--- config.mk ---
export PLATFORM = ihp-sg13g2
export DESIGN_NAME = cp0_irq_ctrl
export DESIGN_NICKNAME = d
export VERILOG_FILES = /design/src/rtl/cp0_irq_ctrl_pkg.sv /design/src/rtl/cp0_irq_ctrl.sv
export SDC_FILE = /design/constraint.sdc
export NUM_CORES = 1
export LEC_CHECK = 0
export BUFFER_PORTS_ARGS = -buffer_cell sg13g2_buf_4
export CORE_MARGIN = 20
export CORE_UTILIZATION = 50
export DETAILED_ROUTE_END_ITERATION = 7
export GPL_TIMING_DRIVEN = 0
export PLACE_DENSITY = 0.9
export SYNTH_ARGS = -nofsm -noshare
export SYNTH_HDL_FRONTEND = slang
export SYNTH_SLANG_ARGS = --single-unit
--- constraint.sdc ---
create_clock -name clk -period 3.65 [get_ports clk]
set_input_delay 1.095 -clock clk [delete_from_list [all_inputs] [get_ports clk]]
set_output_delay 1.095 -clock clk [all_outputs]
set_load 0.005 [all_outputs]
--- src/rtl/cp0_irq_ctrl_pkg.sv ---
// Shared CP0 definitions: register numbers, field positions, reset values and
// the word-alignment helper used for EPC.
package cp0_irq_ctrl_pkg;

    localparam logic [4:0] SEL_SR    = 5'd12;
    localparam logic [4:0] SEL_CAUSE = 5'd13;
    localparam logic [4:0] SEL_EPC   = 5'd14;
    localparam logic [4:0] SEL_PRID  = 5'd15;

    localparam int IM_HI   = 15;
    localparam int IM_LO   = 10;
    localparam int IP_HI   = 15;
    localparam int IP_LO   = 10;
    localparam int EXL_BIT = 1;
    localparam int IE_BIT  = 0;

    localparam logic [31:0] SR_RST_VAL = 32'h0000_FC01;

    // EPC always holds a word-aligned address.
    function automatic logic [31:0] word_align(input logic [31:0] addr);
        return addr & ~32'h3;
    endfunction

endpackage

--- src/rtl/cp0_irq_ctrl.sv ---
// MIPS coprocessor-0 subset (SR, Cause, EPC, PRId): masks hardware interrupts,
// raises int_req to the pipeline and captures/returns the exception PC.
module cp0_irq_ctrl
    import cp0_irq_ctrl_pkg::*;
#(
    parameter logic [31:0] PRID_VAL  = 32'h4D49_5053,
    parameter int          NUM_HWINT = 6
) (
    input  logic                 clk,
    input  logic                 rst,
    input  logic [NUM_HWINT-1:0] hw_int,
    input  logic [4:0]           rd_sel,
    input  logic [4:0]           wr_sel,
    input  logic                 we,
    input  logic [31:0]          din,
    input  logic [31:0]          pc,
    input  logic                 exl_set,
    input  logic                 exl_clr,
    output logic                 int_req,
    output logic [31:0]          epc,
    output logic [31:0]          dout
);

    logic [NUM_HWINT-1:0] im_q, im_d;
    logic [NUM_HWINT-1:0] ip_q, ip_d;
    logic                 exl_q, exl_d;
    logic                 ie_q, ie_d;
    logic [31:0]          epc_q, epc_d;

    logic [31:0] sr_word;
    logic [31:0] cause_word;

    // Later assignments win: mtc0 < exl_clr < exl_set for EXL, mtc0 < exl_set for EPC.
    always_comb begin
        im_d  = im_q;
        ie_d  = ie_q;
        exl_d = exl_q;
        epc_d = epc_q;
        ip_d  = hw_int;

        if (we && wr_sel == SEL_SR) begin
            im_d  = din[IM_HI:IM_LO];
            exl_d = din[EXL_BIT];
            ie_d  = din[IE_BIT];
        end
        if (we && wr_sel == SEL_EPC) begin
            epc_d = word_align(din);
        end
        if (exl_clr) begin
            exl_d = 1'b0;
        end
        if (exl_set) begin
            exl_d = 1'b1;
            epc_d = word_align(pc);
        end
    end

    always_ff @(posedge clk or posedge rst) begin
        if (rst) begin
            im_q  <= SR_RST_VAL[IM_HI:IM_LO];
            exl_q <= SR_RST_VAL[EXL_BIT];
            ie_q  <= SR_RST_VAL[IE_BIT];
            ip_q  <= '0;
            epc_q <= '0;
        end else begin
            im_q  <= im_d;
            exl_q <= exl_d;
            ie_q  <= ie_d;
            ip_q  <= ip_d;
            epc_q <= epc_d;
        end
    end

    always_comb begin
        sr_word                = '0;
        sr_word[IM_HI:IM_LO]   = im_q;
        sr_word[EXL_BIT]       = exl_q;
        sr_word[IE_BIT]        = ie_q;
        cause_word             = '0;
        cause_word[IP_HI:IP_LO] = ip_q;
    end

    // Reads see registered state only, so a same-cycle mtc0 is not visible yet.
    always_comb begin
        case (rd_sel)
            SEL_SR:    dout = sr_word;
            SEL_CAUSE: dout = cause_word;
            SEL_EPC:   dout = epc_q;
            SEL_PRID:  dout = PRID_VAL;
            default:   dout = '0;
        endcase
    end

    assign int_req = (|(ip_q & im_q)) & ie_q & ~exl_q;
    assign epc     = epc_q;

endmodule
==> summary.txt, run 1 <==
Site Rows: 23
P&R area growth vs syn: 55.1%
Sw Share: 17.6%
CTS-repair resized insts: 0
Final GP Congestion: 0.626
CTS tree: built
num ports: 150
Final Setup Violations: 0
Die X: 133 µm
All-Layer GR Usage: 9.79%
WL final: 12600 µm
Crit path largest cell delay: 210 ps
r2r setup slk: 3090 ps
H-tree depth: 3
Pre-Repair DR Iteration Count: 4
RSZ-0062 raised after global routing: false
P_int: 927 µW
crit-path max FO: 8
Fin Clk Skew: 0 ps
critical setup path kind: primary input to output port
syn_area_per_cell: 20.3 µm²
initial antenna violation count: 0
Pins Over Slew Limit: 0
full die area: 17800 µm²
Post-DRT Antenna Nets: 0
status: finished, final reports clean
# Taps: 0
pwr/cell area: 167 nW/µm²
wire length of the first global-routing pass: 18200 µm
GRT overflow: 0
Clock Sinks: 44
logic gate share of total power: 17.5%
Clk pin slew, worst setup/hold paths: 40 ps
CTS root buf: buf_4
antenna diode count: 0
share of cells above drive strength 1: 41.3%
master of the slowest instance on the critical path: buf_1
sequential power share: 64.6%
synthesized cell area: 4350 µm²
Post-CTS Setup Inserts: 0
Final HPWL DP: 10900 µm
max_slew headroom: 89.8%
Mapped Cells: 214
worst vdd ir: 1.47 mV
CP Cell Sequence: buf_4, nand3b_1, buf_2, buf_1, nor2_2, buf_2, buf_1, and2_1, buf_4
routed len/inst: 32.2 µm
largest net degree at the start of global routing: 9
Die Ht: 133 µm
overall power: 1.13 mW
Setup Total Neg Slack: 0 ps
WP data required: 2550 ps
initial core utilization: 54.0%
latest clock arrival within the worst-skew pair: 230 ps
Via-to-Cell Ratio: 5.58
Leak: 149 nW
Starting DRT DRC Count: 101
crit start category: primary input
drc violations: 0
vias in the first global route: 2316
final worst-path cycle share: 91.9%
CTS hold repair buffers: 0
Top delay family on crit path: buffers and inverters
Slew @ Worst Pin: 257 ps
IO buf count: 144
max-fanout violation count: 0
core region area: 8050 µm²
Yosys reg bits: 44
final hold viol count: 0
Critical Path End Type: output port
Num CTS Buffers: 9
fmax: 298 MHz
Clock power frac: 18.0%
Fill cells: 315
Min-Delay Path Class: flip-flop to flip-flop
Via Count: 2186
final worst path period need: 3360 ps
maxcap violations: 0
Net Sw Power: 198 µW
Distinct cells, synth: 21
Clock Tree Buf Depth: 2
critical path arrival: 2260 ps
Warnings, synthesis: 1
sequential area share after synthesis: 49.6%
Buf/Inv on CP: 6
Final nets: 475
-- cell usage after synthesis --
library cell	count	area, µm²
o21ai_1	11	99.8
nor3_1	2	18.1
a22oi_1	4	43.4
nand4_1	3	32.7
buf_1	9	65.3
a21oi_1	4	36.3
nand2b_1	8	72.6
tielo	1	7.26
and2_1	16	145
nor2_2	2	21.8
nand2_1	13	94.3
mux2_1	61	1110
nand3b_1	1	12.7
buf_2	3	27.2
buf_4	1	14.5
dfrbpq_1	44	2160
a221oi_1	2	29.0
a21o_1	10	127
nor2_1	9	65.3
buf_16	3	136
inv_1	7	38.1
-- stage by stage --
stage | setup slack [ps] | hold WS, ps | area, µm² | std cells | util (%)
2_1_floorplan | 911 | 271 | 4360 | 215 | -
3_3_place_gp | 590 | 283 | 6450 | 359 | 80.0
3_5_place_dp | 298 | 288 | 6590 | 379 | 81.8
4_1_cts | 296 | 299 | 6740 | 392 | 83.7
5_1_grt | 205 | 317 | 6740 | 392 | 83.7
6_report | 294 | 299 | 6740 | 392 | 83.7
-- area by class of cell --
cell class                 count  area [µm²]  area share [%]
buffer                        16         243            3.61
clock inverter                 4        21.8           0.323
multi-input combinational    146        1910            28.2
inverter                       7        38.1           0.565
tie                            2        14.5           0.215
timing repair buffer         164        2240            33.1
clock buffer                   9         131            1.94
sequential                    44        2160            32.0
-- cell usage in the layout, fill, tap and decap left out --
cell type    n
a21o_1      10
a21oi_1      4
a221oi_1     2
a22oi_1      4
and2_1      16
buf_1       29
buf_16       3
buf_2        3
buf_4      154
dfrbpq_1    44
inv_1       11
mux2_1      61
nand2_1     13
nand2b_1     8
nand3b_1     1
nand4_1      3
nor2_1       9
nor2_2       2
nor3_1       2
o21ai_1     11
tielo        2
-- routing by layer --
layer	routed length, µm	GRT usage [%]	up-vias
Metal1	-	-	1132
Metal2	6500	24.4	1007
Metal3	5910	15.8	47
Metal4	220	0	0
Metal5	0	0	-
-- cell families (layout without fill, tap and decap cells) --
kind of cell | after synthesis | after routing | share of synthesized area, %
AO/OA/AOI/OAI | 31 | 31 | 7.71
other | 1 | 2 | 0.167
AND/OR/NAND/NOR | 54 | 54 | 10.6
multiplexers | 61 | 61 | 25.4
flip-flops | 44 | 44 | 49.6
buffers and inverters | 23 | 200 | 6.47
-- worst min-delay path: stages (launching register included) --
cell,delay (ps)
dfrbpq_1,190
nand2_1,40
o21ai_1,40
-- power groups by stage --
stage / clock [mW] / sequential, mW / combinational [mW]
after global routing: 0.224 / 0.730 / 0.210
after global placement: 0 / 0.732 / 0.187
after detailed placement: 0 / 0.733 / 0.197
after CTS: 0.206 / 0.726 / 0.197
final: 0.202 / 0.726 / 0.197
after floorplan: 0 / 0.726 / 0.0782
-- final timing paths --
| kind | start | depth (start not counted) | end |
|---|---|---|---|
| worst max-delay path | rd_sel[4] | 9 | dout[9] |
| worst min-delay path | im_q[2] | 2 | im_q[2] |
| worst max register to register | epc[7] | 2 | epc[7] |
| worst min register to register | im_q[2] | 2 | im_q[2] |
| max in group asynchronous | rst | 4 | epc[23] |
| min in group asynchronous | rst | 3 | epc[31] |
-- state kept, by name, summed over array words and instances (netlist names) --
name   count
exl_q      1
ie_q       1
im_q       6
epc       30
ip_q       6
Power figures use the tool's default switching activity.
==> inputs of run 2 (changes only) <==
--- a/config.mk
+++ b/config.mk
@@ -7,10 +7,11 @@
 export LEC_CHECK = 0
 export BUFFER_PORTS_ARGS = -buffer_cell sg13g2_buf_4
 export CORE_MARGIN = 20
-export CORE_UTILIZATION = 50
+export CORE_UTILIZATION = 46
 export DETAILED_ROUTE_END_ITERATION = 7
 export GPL_TIMING_DRIVEN = 0
-export PLACE_DENSITY = 0.9
+export HOLD_SLACK_MARGIN = 0.1
+export PLACE_DENSITY = 0.84
 export SYNTH_ARGS = -nofsm -noshare
 export SYNTH_HDL_FRONTEND = slang
 export SYNTH_SLANG_ARGS = --single-unit
==> constraint.sdc (replaced) <==
create_clock -name clk -period 3.5 [get_ports clk]
set_input_delay 1.05 -clock clk [delete_from_list [all_inputs] [get_ports clk]]
set_output_delay 1.05 -clock clk [all_outputs]
set_load 0.005 [all_outputs]
==> run 2 against run 1 <==
Effect of this change: worst hold slack better by 5.2 ps; cell count did not move; critical path type unchanged; core utilization fell by 10 points; largest cell class unchanged; routed wire length shrank 0.32%; setup slack got worse by 52 ps; sequential power increased by 4.3%.
==> summary.txt, run 2 (same netlist as run 1, synthesis figures left out) <==
status: finished, final reports clean
Die X: 137 µm (+3.0%)
P_int: 967 µW (+4.3%)
final worst-path cycle share: 93.1%
CTS root buf: buf_4
Starting DRT DRC Count: 106 (+5.0%)
Critical Path End Type: output port
Metal2 WL: 6590 µm (+1.3%)
Net Sw Power: 206 µW (+4.2%)
Clock Tree Buf Depth: 2 (unchanged)
largest net degree at the start of global routing: 9 (unchanged)
final worst path period need: 3260 ps
initial core utilization: 47.5% (-6.5 points)
commonest non-fill, non-tap cell in the layout: buf_4
GRT overflow: 0 (unchanged)
drc violations: 0 (unchanged)
wire length of the first global-routing pass: 18600 µm (+2.6%)
core region area: 9160 µm² (+14%)
critical setup path kind: primary input to output port
Clk pin slew, worst setup/hold paths: 40 ps (about the same)
Place WS: 249 ps (-48.6 ps)
final worst slack: 242 ps (-51.8 ps)
Num CTS Buffers: 9 (unchanged)
vias in the first global route: 2303 (-0.56%)
WL final: 12600 µm (-0.32%)
Via-to-Cell Ratio: 5.39 (-3.3%)
Leak: 219 nW (+47%)
pwr/cell area: 174 nW/µm² (+4.3%)
final hold viol count: 0 (unchanged)
wire length on Metal4: 270 µm (+23%)
crit-path max FO: 8 (unchanged)
Slew @ Worst Pin: 267 ps (+10.5 ps)
Clock power frac: 18.1% (about the same)
maxcap violations: 0 (unchanged)
Sw Share: 17.6% (-0.019 points)
Fin Clk Skew: 0 ps (unchanged)
# Taps: 0 (unchanged)
IO buf count: 144 (unchanged)
logic gate share of total power: 17.4% (about the same)
worst vdd ir: 1.43 mV (-2.3%)
Final Setup Violations: 0 (unchanged)
critical path arrival: 2210 ps (-50 ps)
final core utilization: 73.6% (-10 points)
max reg flops: 30 (unchanged)
commonest non-fill, non-tap cells in the layout: buf_4, mux2_1, dfrbpq_1
share of cells above drive strength 1: 41.3% (unchanged)
Die Ht: 137 µm (+3.0%)
Fill cells: 406 (+29%)
crit start category: primary input
H-tree depth: 3 (unchanged)
Final GP Congestion: 0.620 (-0.99%)
Pre-Repair DR Iteration Count: 4 (unchanged)
Pins Over Slew Limit: 0 (unchanged)
All-Layer GR Usage: 9.25% (-0.54 points)
Final HPWL DP: 10900 µm (+0.30%)
fmax: 307 MHz
Final nets: 475 (unchanged)
length of routed Metal3 wiring: 5740 µm (-3.0%)
P&R area growth vs syn: 55.1% (unchanged)
antenna diode count: 0 (unchanged)
max-fanout violation count: 0 (unchanged)
Setup Total Neg Slack: 0 ps (unchanged)
CTS tree: built
CTS hold repair buffers: 0 (unchanged)
WP data required: 2450 ps (-100 ps)
Site Rows: 25 (+8.7%)
routed len/inst: 32.1 µm (-0.32%)
Via Count: 2113 (-3.3%)
Clock Sinks: 44 (unchanged)
CTS-repair resized insts: 0 (unchanged)
num ports: 150 (unchanged)
Post-CTS Setup Inserts: 0 (unchanged)
sequential power share: 64.5% (about the same)
Post-DRT Antenna Nets: 0 (unchanged)
latest clock arrival within the worst-skew pair: 220 ps (about the same)
initial antenna violation count: 0 (unchanged)
full die area: 18800 µm² (+6.0%)
max_slew headroom: 89.3% (-0.42 points)
Min-Delay Path Class: flip-flop to flip-flop
RSZ-0062 raised after global routing: false
==> run 2: final cells by class <==
cell class	instances	area (µm²)	share of cell area, %
timing repair buffer	164	2240	33.1
sequential	44	2160	32.0
multi-input combinational	146	1910	28.2
buffer	16	243	3.61
clock buffer	9	131	1.94
inverter	7	38.1	0.565
clock inverter	4	21.8	0.323
tie	2	14.5	0.215
==> run 2: through the flow <==
| stage | hold WS (ps) | cells | area (µm²) | total power [mW] |
|---|---|---|---|---|
| after detailed placement | 288 | 379 | 6590 | 0.970 |
| after global placement | 282 | 359 | 6450 | 0.959 |
| final | 304 | 392 | 6740 | 1.17 |
| after floorplan | 271 | 215 | 4360 | 0.839 |
| after CTS | 301 | 392 | 6740 | 1.18 |
| after global routing | 318 | 392 | 6740 | 1.21 |
==> run 2: power groups by stage <==
stage          Combinational (mW)  Clock (mW)  Sequential (mW)
6_report                    0.204       0.212            0.757
5_1_grt                     0.219       0.234            0.761
4_1_cts                     0.206       0.216            0.757
3_5_place_dp                0.205           0            0.764
3_3_place_gp                0.195           0            0.764
2_1_floorplan              0.0815           0            0.757
==> run 2: path summary, 6_finish.rpt <==
path	startpoint	end	slack [ps]	depth (start not counted)
setup / recovery	rd_sel[4]	dout[28]	240	9
hold / removal	im_q[1]	im_q[1]	300	2
setup reg to reg	epc[2]	epc[2]	2930	2
hold reg to reg	im_q[1]	im_q[1]	300	2
max in group asynchronous	rst	epc[16]	1800	5
min in group asynchronous	rst	epc[2]	1190	3
==> run 2: metal layers <==
| metal | share of wire (%) | global-route usage [%] |
|---|---|---|
| Metal2 | 52 | 23.3 |
| Metal3 | 46 | 14.7 |
| Metal5 | 0 | 0 |
| Metal4 | 2.1 | 0 |
==> run 2: critical path, cell delays in order <==
cell      delay (ps)
buf_4             60
nand3b_1          90
buf_2            100
buf_1            150
nor2_2           190
buf_2            150
buf_1            190
and2_1           140
buf_4             90
==> inputs of run 3 (changes only) <==
--- a/config.mk
+++ b/config.mk
@@ -6,7 +6,7 @@
 export NUM_CORES = 1
 export LEC_CHECK = 0
 export BUFFER_PORTS_ARGS = -buffer_cell sg13g2_buf_4
-export CORE_MARGIN = 20
+export CORE_MARGIN = 24
 export CORE_UTILIZATION = 46
 export DETAILED_ROUTE_END_ITERATION = 7
 export GPL_TIMING_DRIVEN = 0
==> run 3 against run 2 <==
Effect of this change: clock skew unchanged; register-to-register slack about the same; power down 0.32%; routed wire length up 3.4%; count of clock-buffer cells in the layout unchanged; first-iteration DRC count down 28%; cell count down 0.26%; maximum frequency down 0.18%; sequential power about the same; via count up 1.0%; critical path type unchanged.
==> summary.txt, run 3 (same netlist as run 1, synthesis figures left out) <==
final worst-path cycle share: 93.2% (+0.16 points)
footprint of the multi-input gates: 1910 µm² (unchanged)
crit start category: primary input
Slew @ Worst Pin: 260 ps (-6.87 ps)
WP data required: 2450 ps (about the same)
max_slew headroom: 89.6% (+0.27 points)
# Taps: 0 (unchanged)
Post-CTS Setup Inserts: 0 (unchanged)
Via Count: 2135 (+1.0%)
antenna diode count: 0 (unchanged)
maxcap violations: 0 (unchanged)
routed len/inst: 33.3 µm (+3.7%)
pwr/cell area: 174 nW/µm² (-0.21%)
Place WS: 222 ps (-27.5 ps)
commonest non-fill, non-tap cells in the layout: buf_4, mux2_1, dfrbpq_1
largest net degree at the start of global routing: 9 (unchanged)
Top delay family on crit path: buffers and inverters
All-Layer GR Usage: 8.40% (-0.85 points)
drc violations: 0 (unchanged)
Final nets: 474 (-0.21%)
Critical Path End Type: output port
Final HPWL DP: 11500 µm (+5.1%)
Fill cells: 403 (-0.74%)
Clock Tree Buf Depth: 2 (unchanged)
Final Setup Violations: 0 (unchanged)
core region area: 9160 µm² (unchanged)
commonest non-fill, non-tap cell in the layout: buf_4
Pre-Repair DR Iteration Count: 4 (unchanged)
Die X: 145 µm (+5.8%)
master of the slowest instance on the critical path: nor2_2
vias in the first global route: 2357 (+2.3%)
wire length of the first global-routing pass: 18900 µm (+1.3%)
Min-Delay Path Class: flip-flop to flip-flop
full die area: 21100 µm² (+12%)
Site Rows: 25 (unchanged)
P&R area growth vs syn: 54.9%
Fin Clk Skew: 0 ps (unchanged)
Post-DRT Antenna Nets: 0 (unchanged)
Via-to-Cell Ratio: 5.46 (+1.3%)
latest clock arrival within the worst-skew pair: 230 ps (about the same)
CTS tree: built
CTS-repair resized insts: 0 (unchanged)
Pins Over Slew Limit: 0 (unchanged)
Setup Total Neg Slack: 0 ps (unchanged)
critical setup path kind: primary input to output port
Crit path largest cell delay: 190 ps (about the same)
max-fanout violation count: 0 (unchanged)
Clk pin slew, worst setup/hold paths: 40 ps (about the same)
critical path arrival: 2210 ps (about the same)
fmax: 306 MHz (-0.18%)
num ports: 150 (unchanged)
initial antenna violation count: 0 (unchanged)
final worst path period need: 3260 ps (+5.73 ps)
WL final: 13000 µm (+3.4%)
initial core utilization: 47.5% (unchanged)
GRT overflow: 0 (unchanged)
area taken by flip-flops and latches: 2160 µm² (unchanged)
Leak: 221 nW (+0.67%)
Clock Sinks: 44 (unchanged)
final hold viol count: 0 (unchanged)
max reg flops: 30 (unchanged)
CTS hold repair buffers: 0 (unchanged)
RSZ-0062 raised after global routing: false
H-tree depth: 3 (unchanged)
crit-path max FO: 8 (unchanged)
Die Ht: 145 µm (+5.8%)
share of cells above drive strength 1: 41.4% (+0.11 points)
Num CTS Buffers: 9 (unchanged)
CP Cell Sequence: buf_4, nand3b_1, buf_2, buf_1, nor2_2, buf_2, buf_1, and2_1, buf_4
CTS root buf: buf_4
Buf/Inv on CP: 6 (unchanged)
status: finished, final reports clean
Starting DRT DRC Count: 76 (-28%)
worst vdd ir: 2.01 mV (+40%)
Final GP Congestion: 0.582 (-6.2%)
IO buf count: 144 (unchanged)
final worst slack: 237 ps (-5.73 ps)
r2r setup slk: 2940 ps (about the same)
[run 3: cell count changes in the layout (fill, tap and decap cells not counted), sizes merged]
cell / previous run / this run
buf: 189 / 188
[run 3: area by class of cell]
| cell class | instances | share of cell area (%) |
|---|---|---|
| timing repair buffer | 163 | 33.1 |
| multi-input combinational | 146 | 28.3 |
| buffer | 16 | 3.61 |
| clock buffer | 9 | 1.94 |
| tie | 2 | 0.215 |
| sequential | 44 | 32.0 |
| clock inverter | 4 | 0.323 |
| inverter | 7 | 0.566 |
[run 3: per-layer routing]
layer	track usage [%]	wire (µm)	up-vias
Metal5	0	0	-
Metal4	0	165	0
Metal3	13.8	6080	29
Metal2	20.5	6780	979
Metal1	-	-	1127
[run 3: tightest hold or removal path: stages (launching register included)]
cell      delay [ps]
dfrbpq_1         190
nand2_1           40
o21ai_1           40
[run 3: path summary, 6_finish.rpt]
check,startpoint,to,depth (start not counted)
max,rd_sel[4],dout[28],9
min,im_q[4],im_q[4],2
max reg2reg,epc[7],epc[7],2
min reg2reg,im_q[4],im_q[4],2
max in group asynchronous,rst,ip_q[2],5
min in group asynchronous,rst,epc[26],3
[run 3: report_power, final]
group | switching [mW] | internal, mW
combinational | 0.0658 | 0.138
sequential | 0.0265 | 0.731
clock | 0.110 | 0.0978
total | 0.202 | 0.967
[run 3: metrics by stage]
stage / std cells / utilization, % / power, mW / instance area (µm²) / hold slack [ps]
final: 391 / 73.5 / 1.17 / 6740 / 300
after global routing: 391 / 73.5 / 1.21 / 6740 / 321
after CTS: 391 / 73.5 / 1.18 / 6740 / 297
after detailed placement: 378 / 71.9 / 0.970 / 6580 / 286
after global placement: 359 / 70.4 / 0.959 / 6450 / 282
after floorplan: 215 / - / 0.839 / 4360 / 271
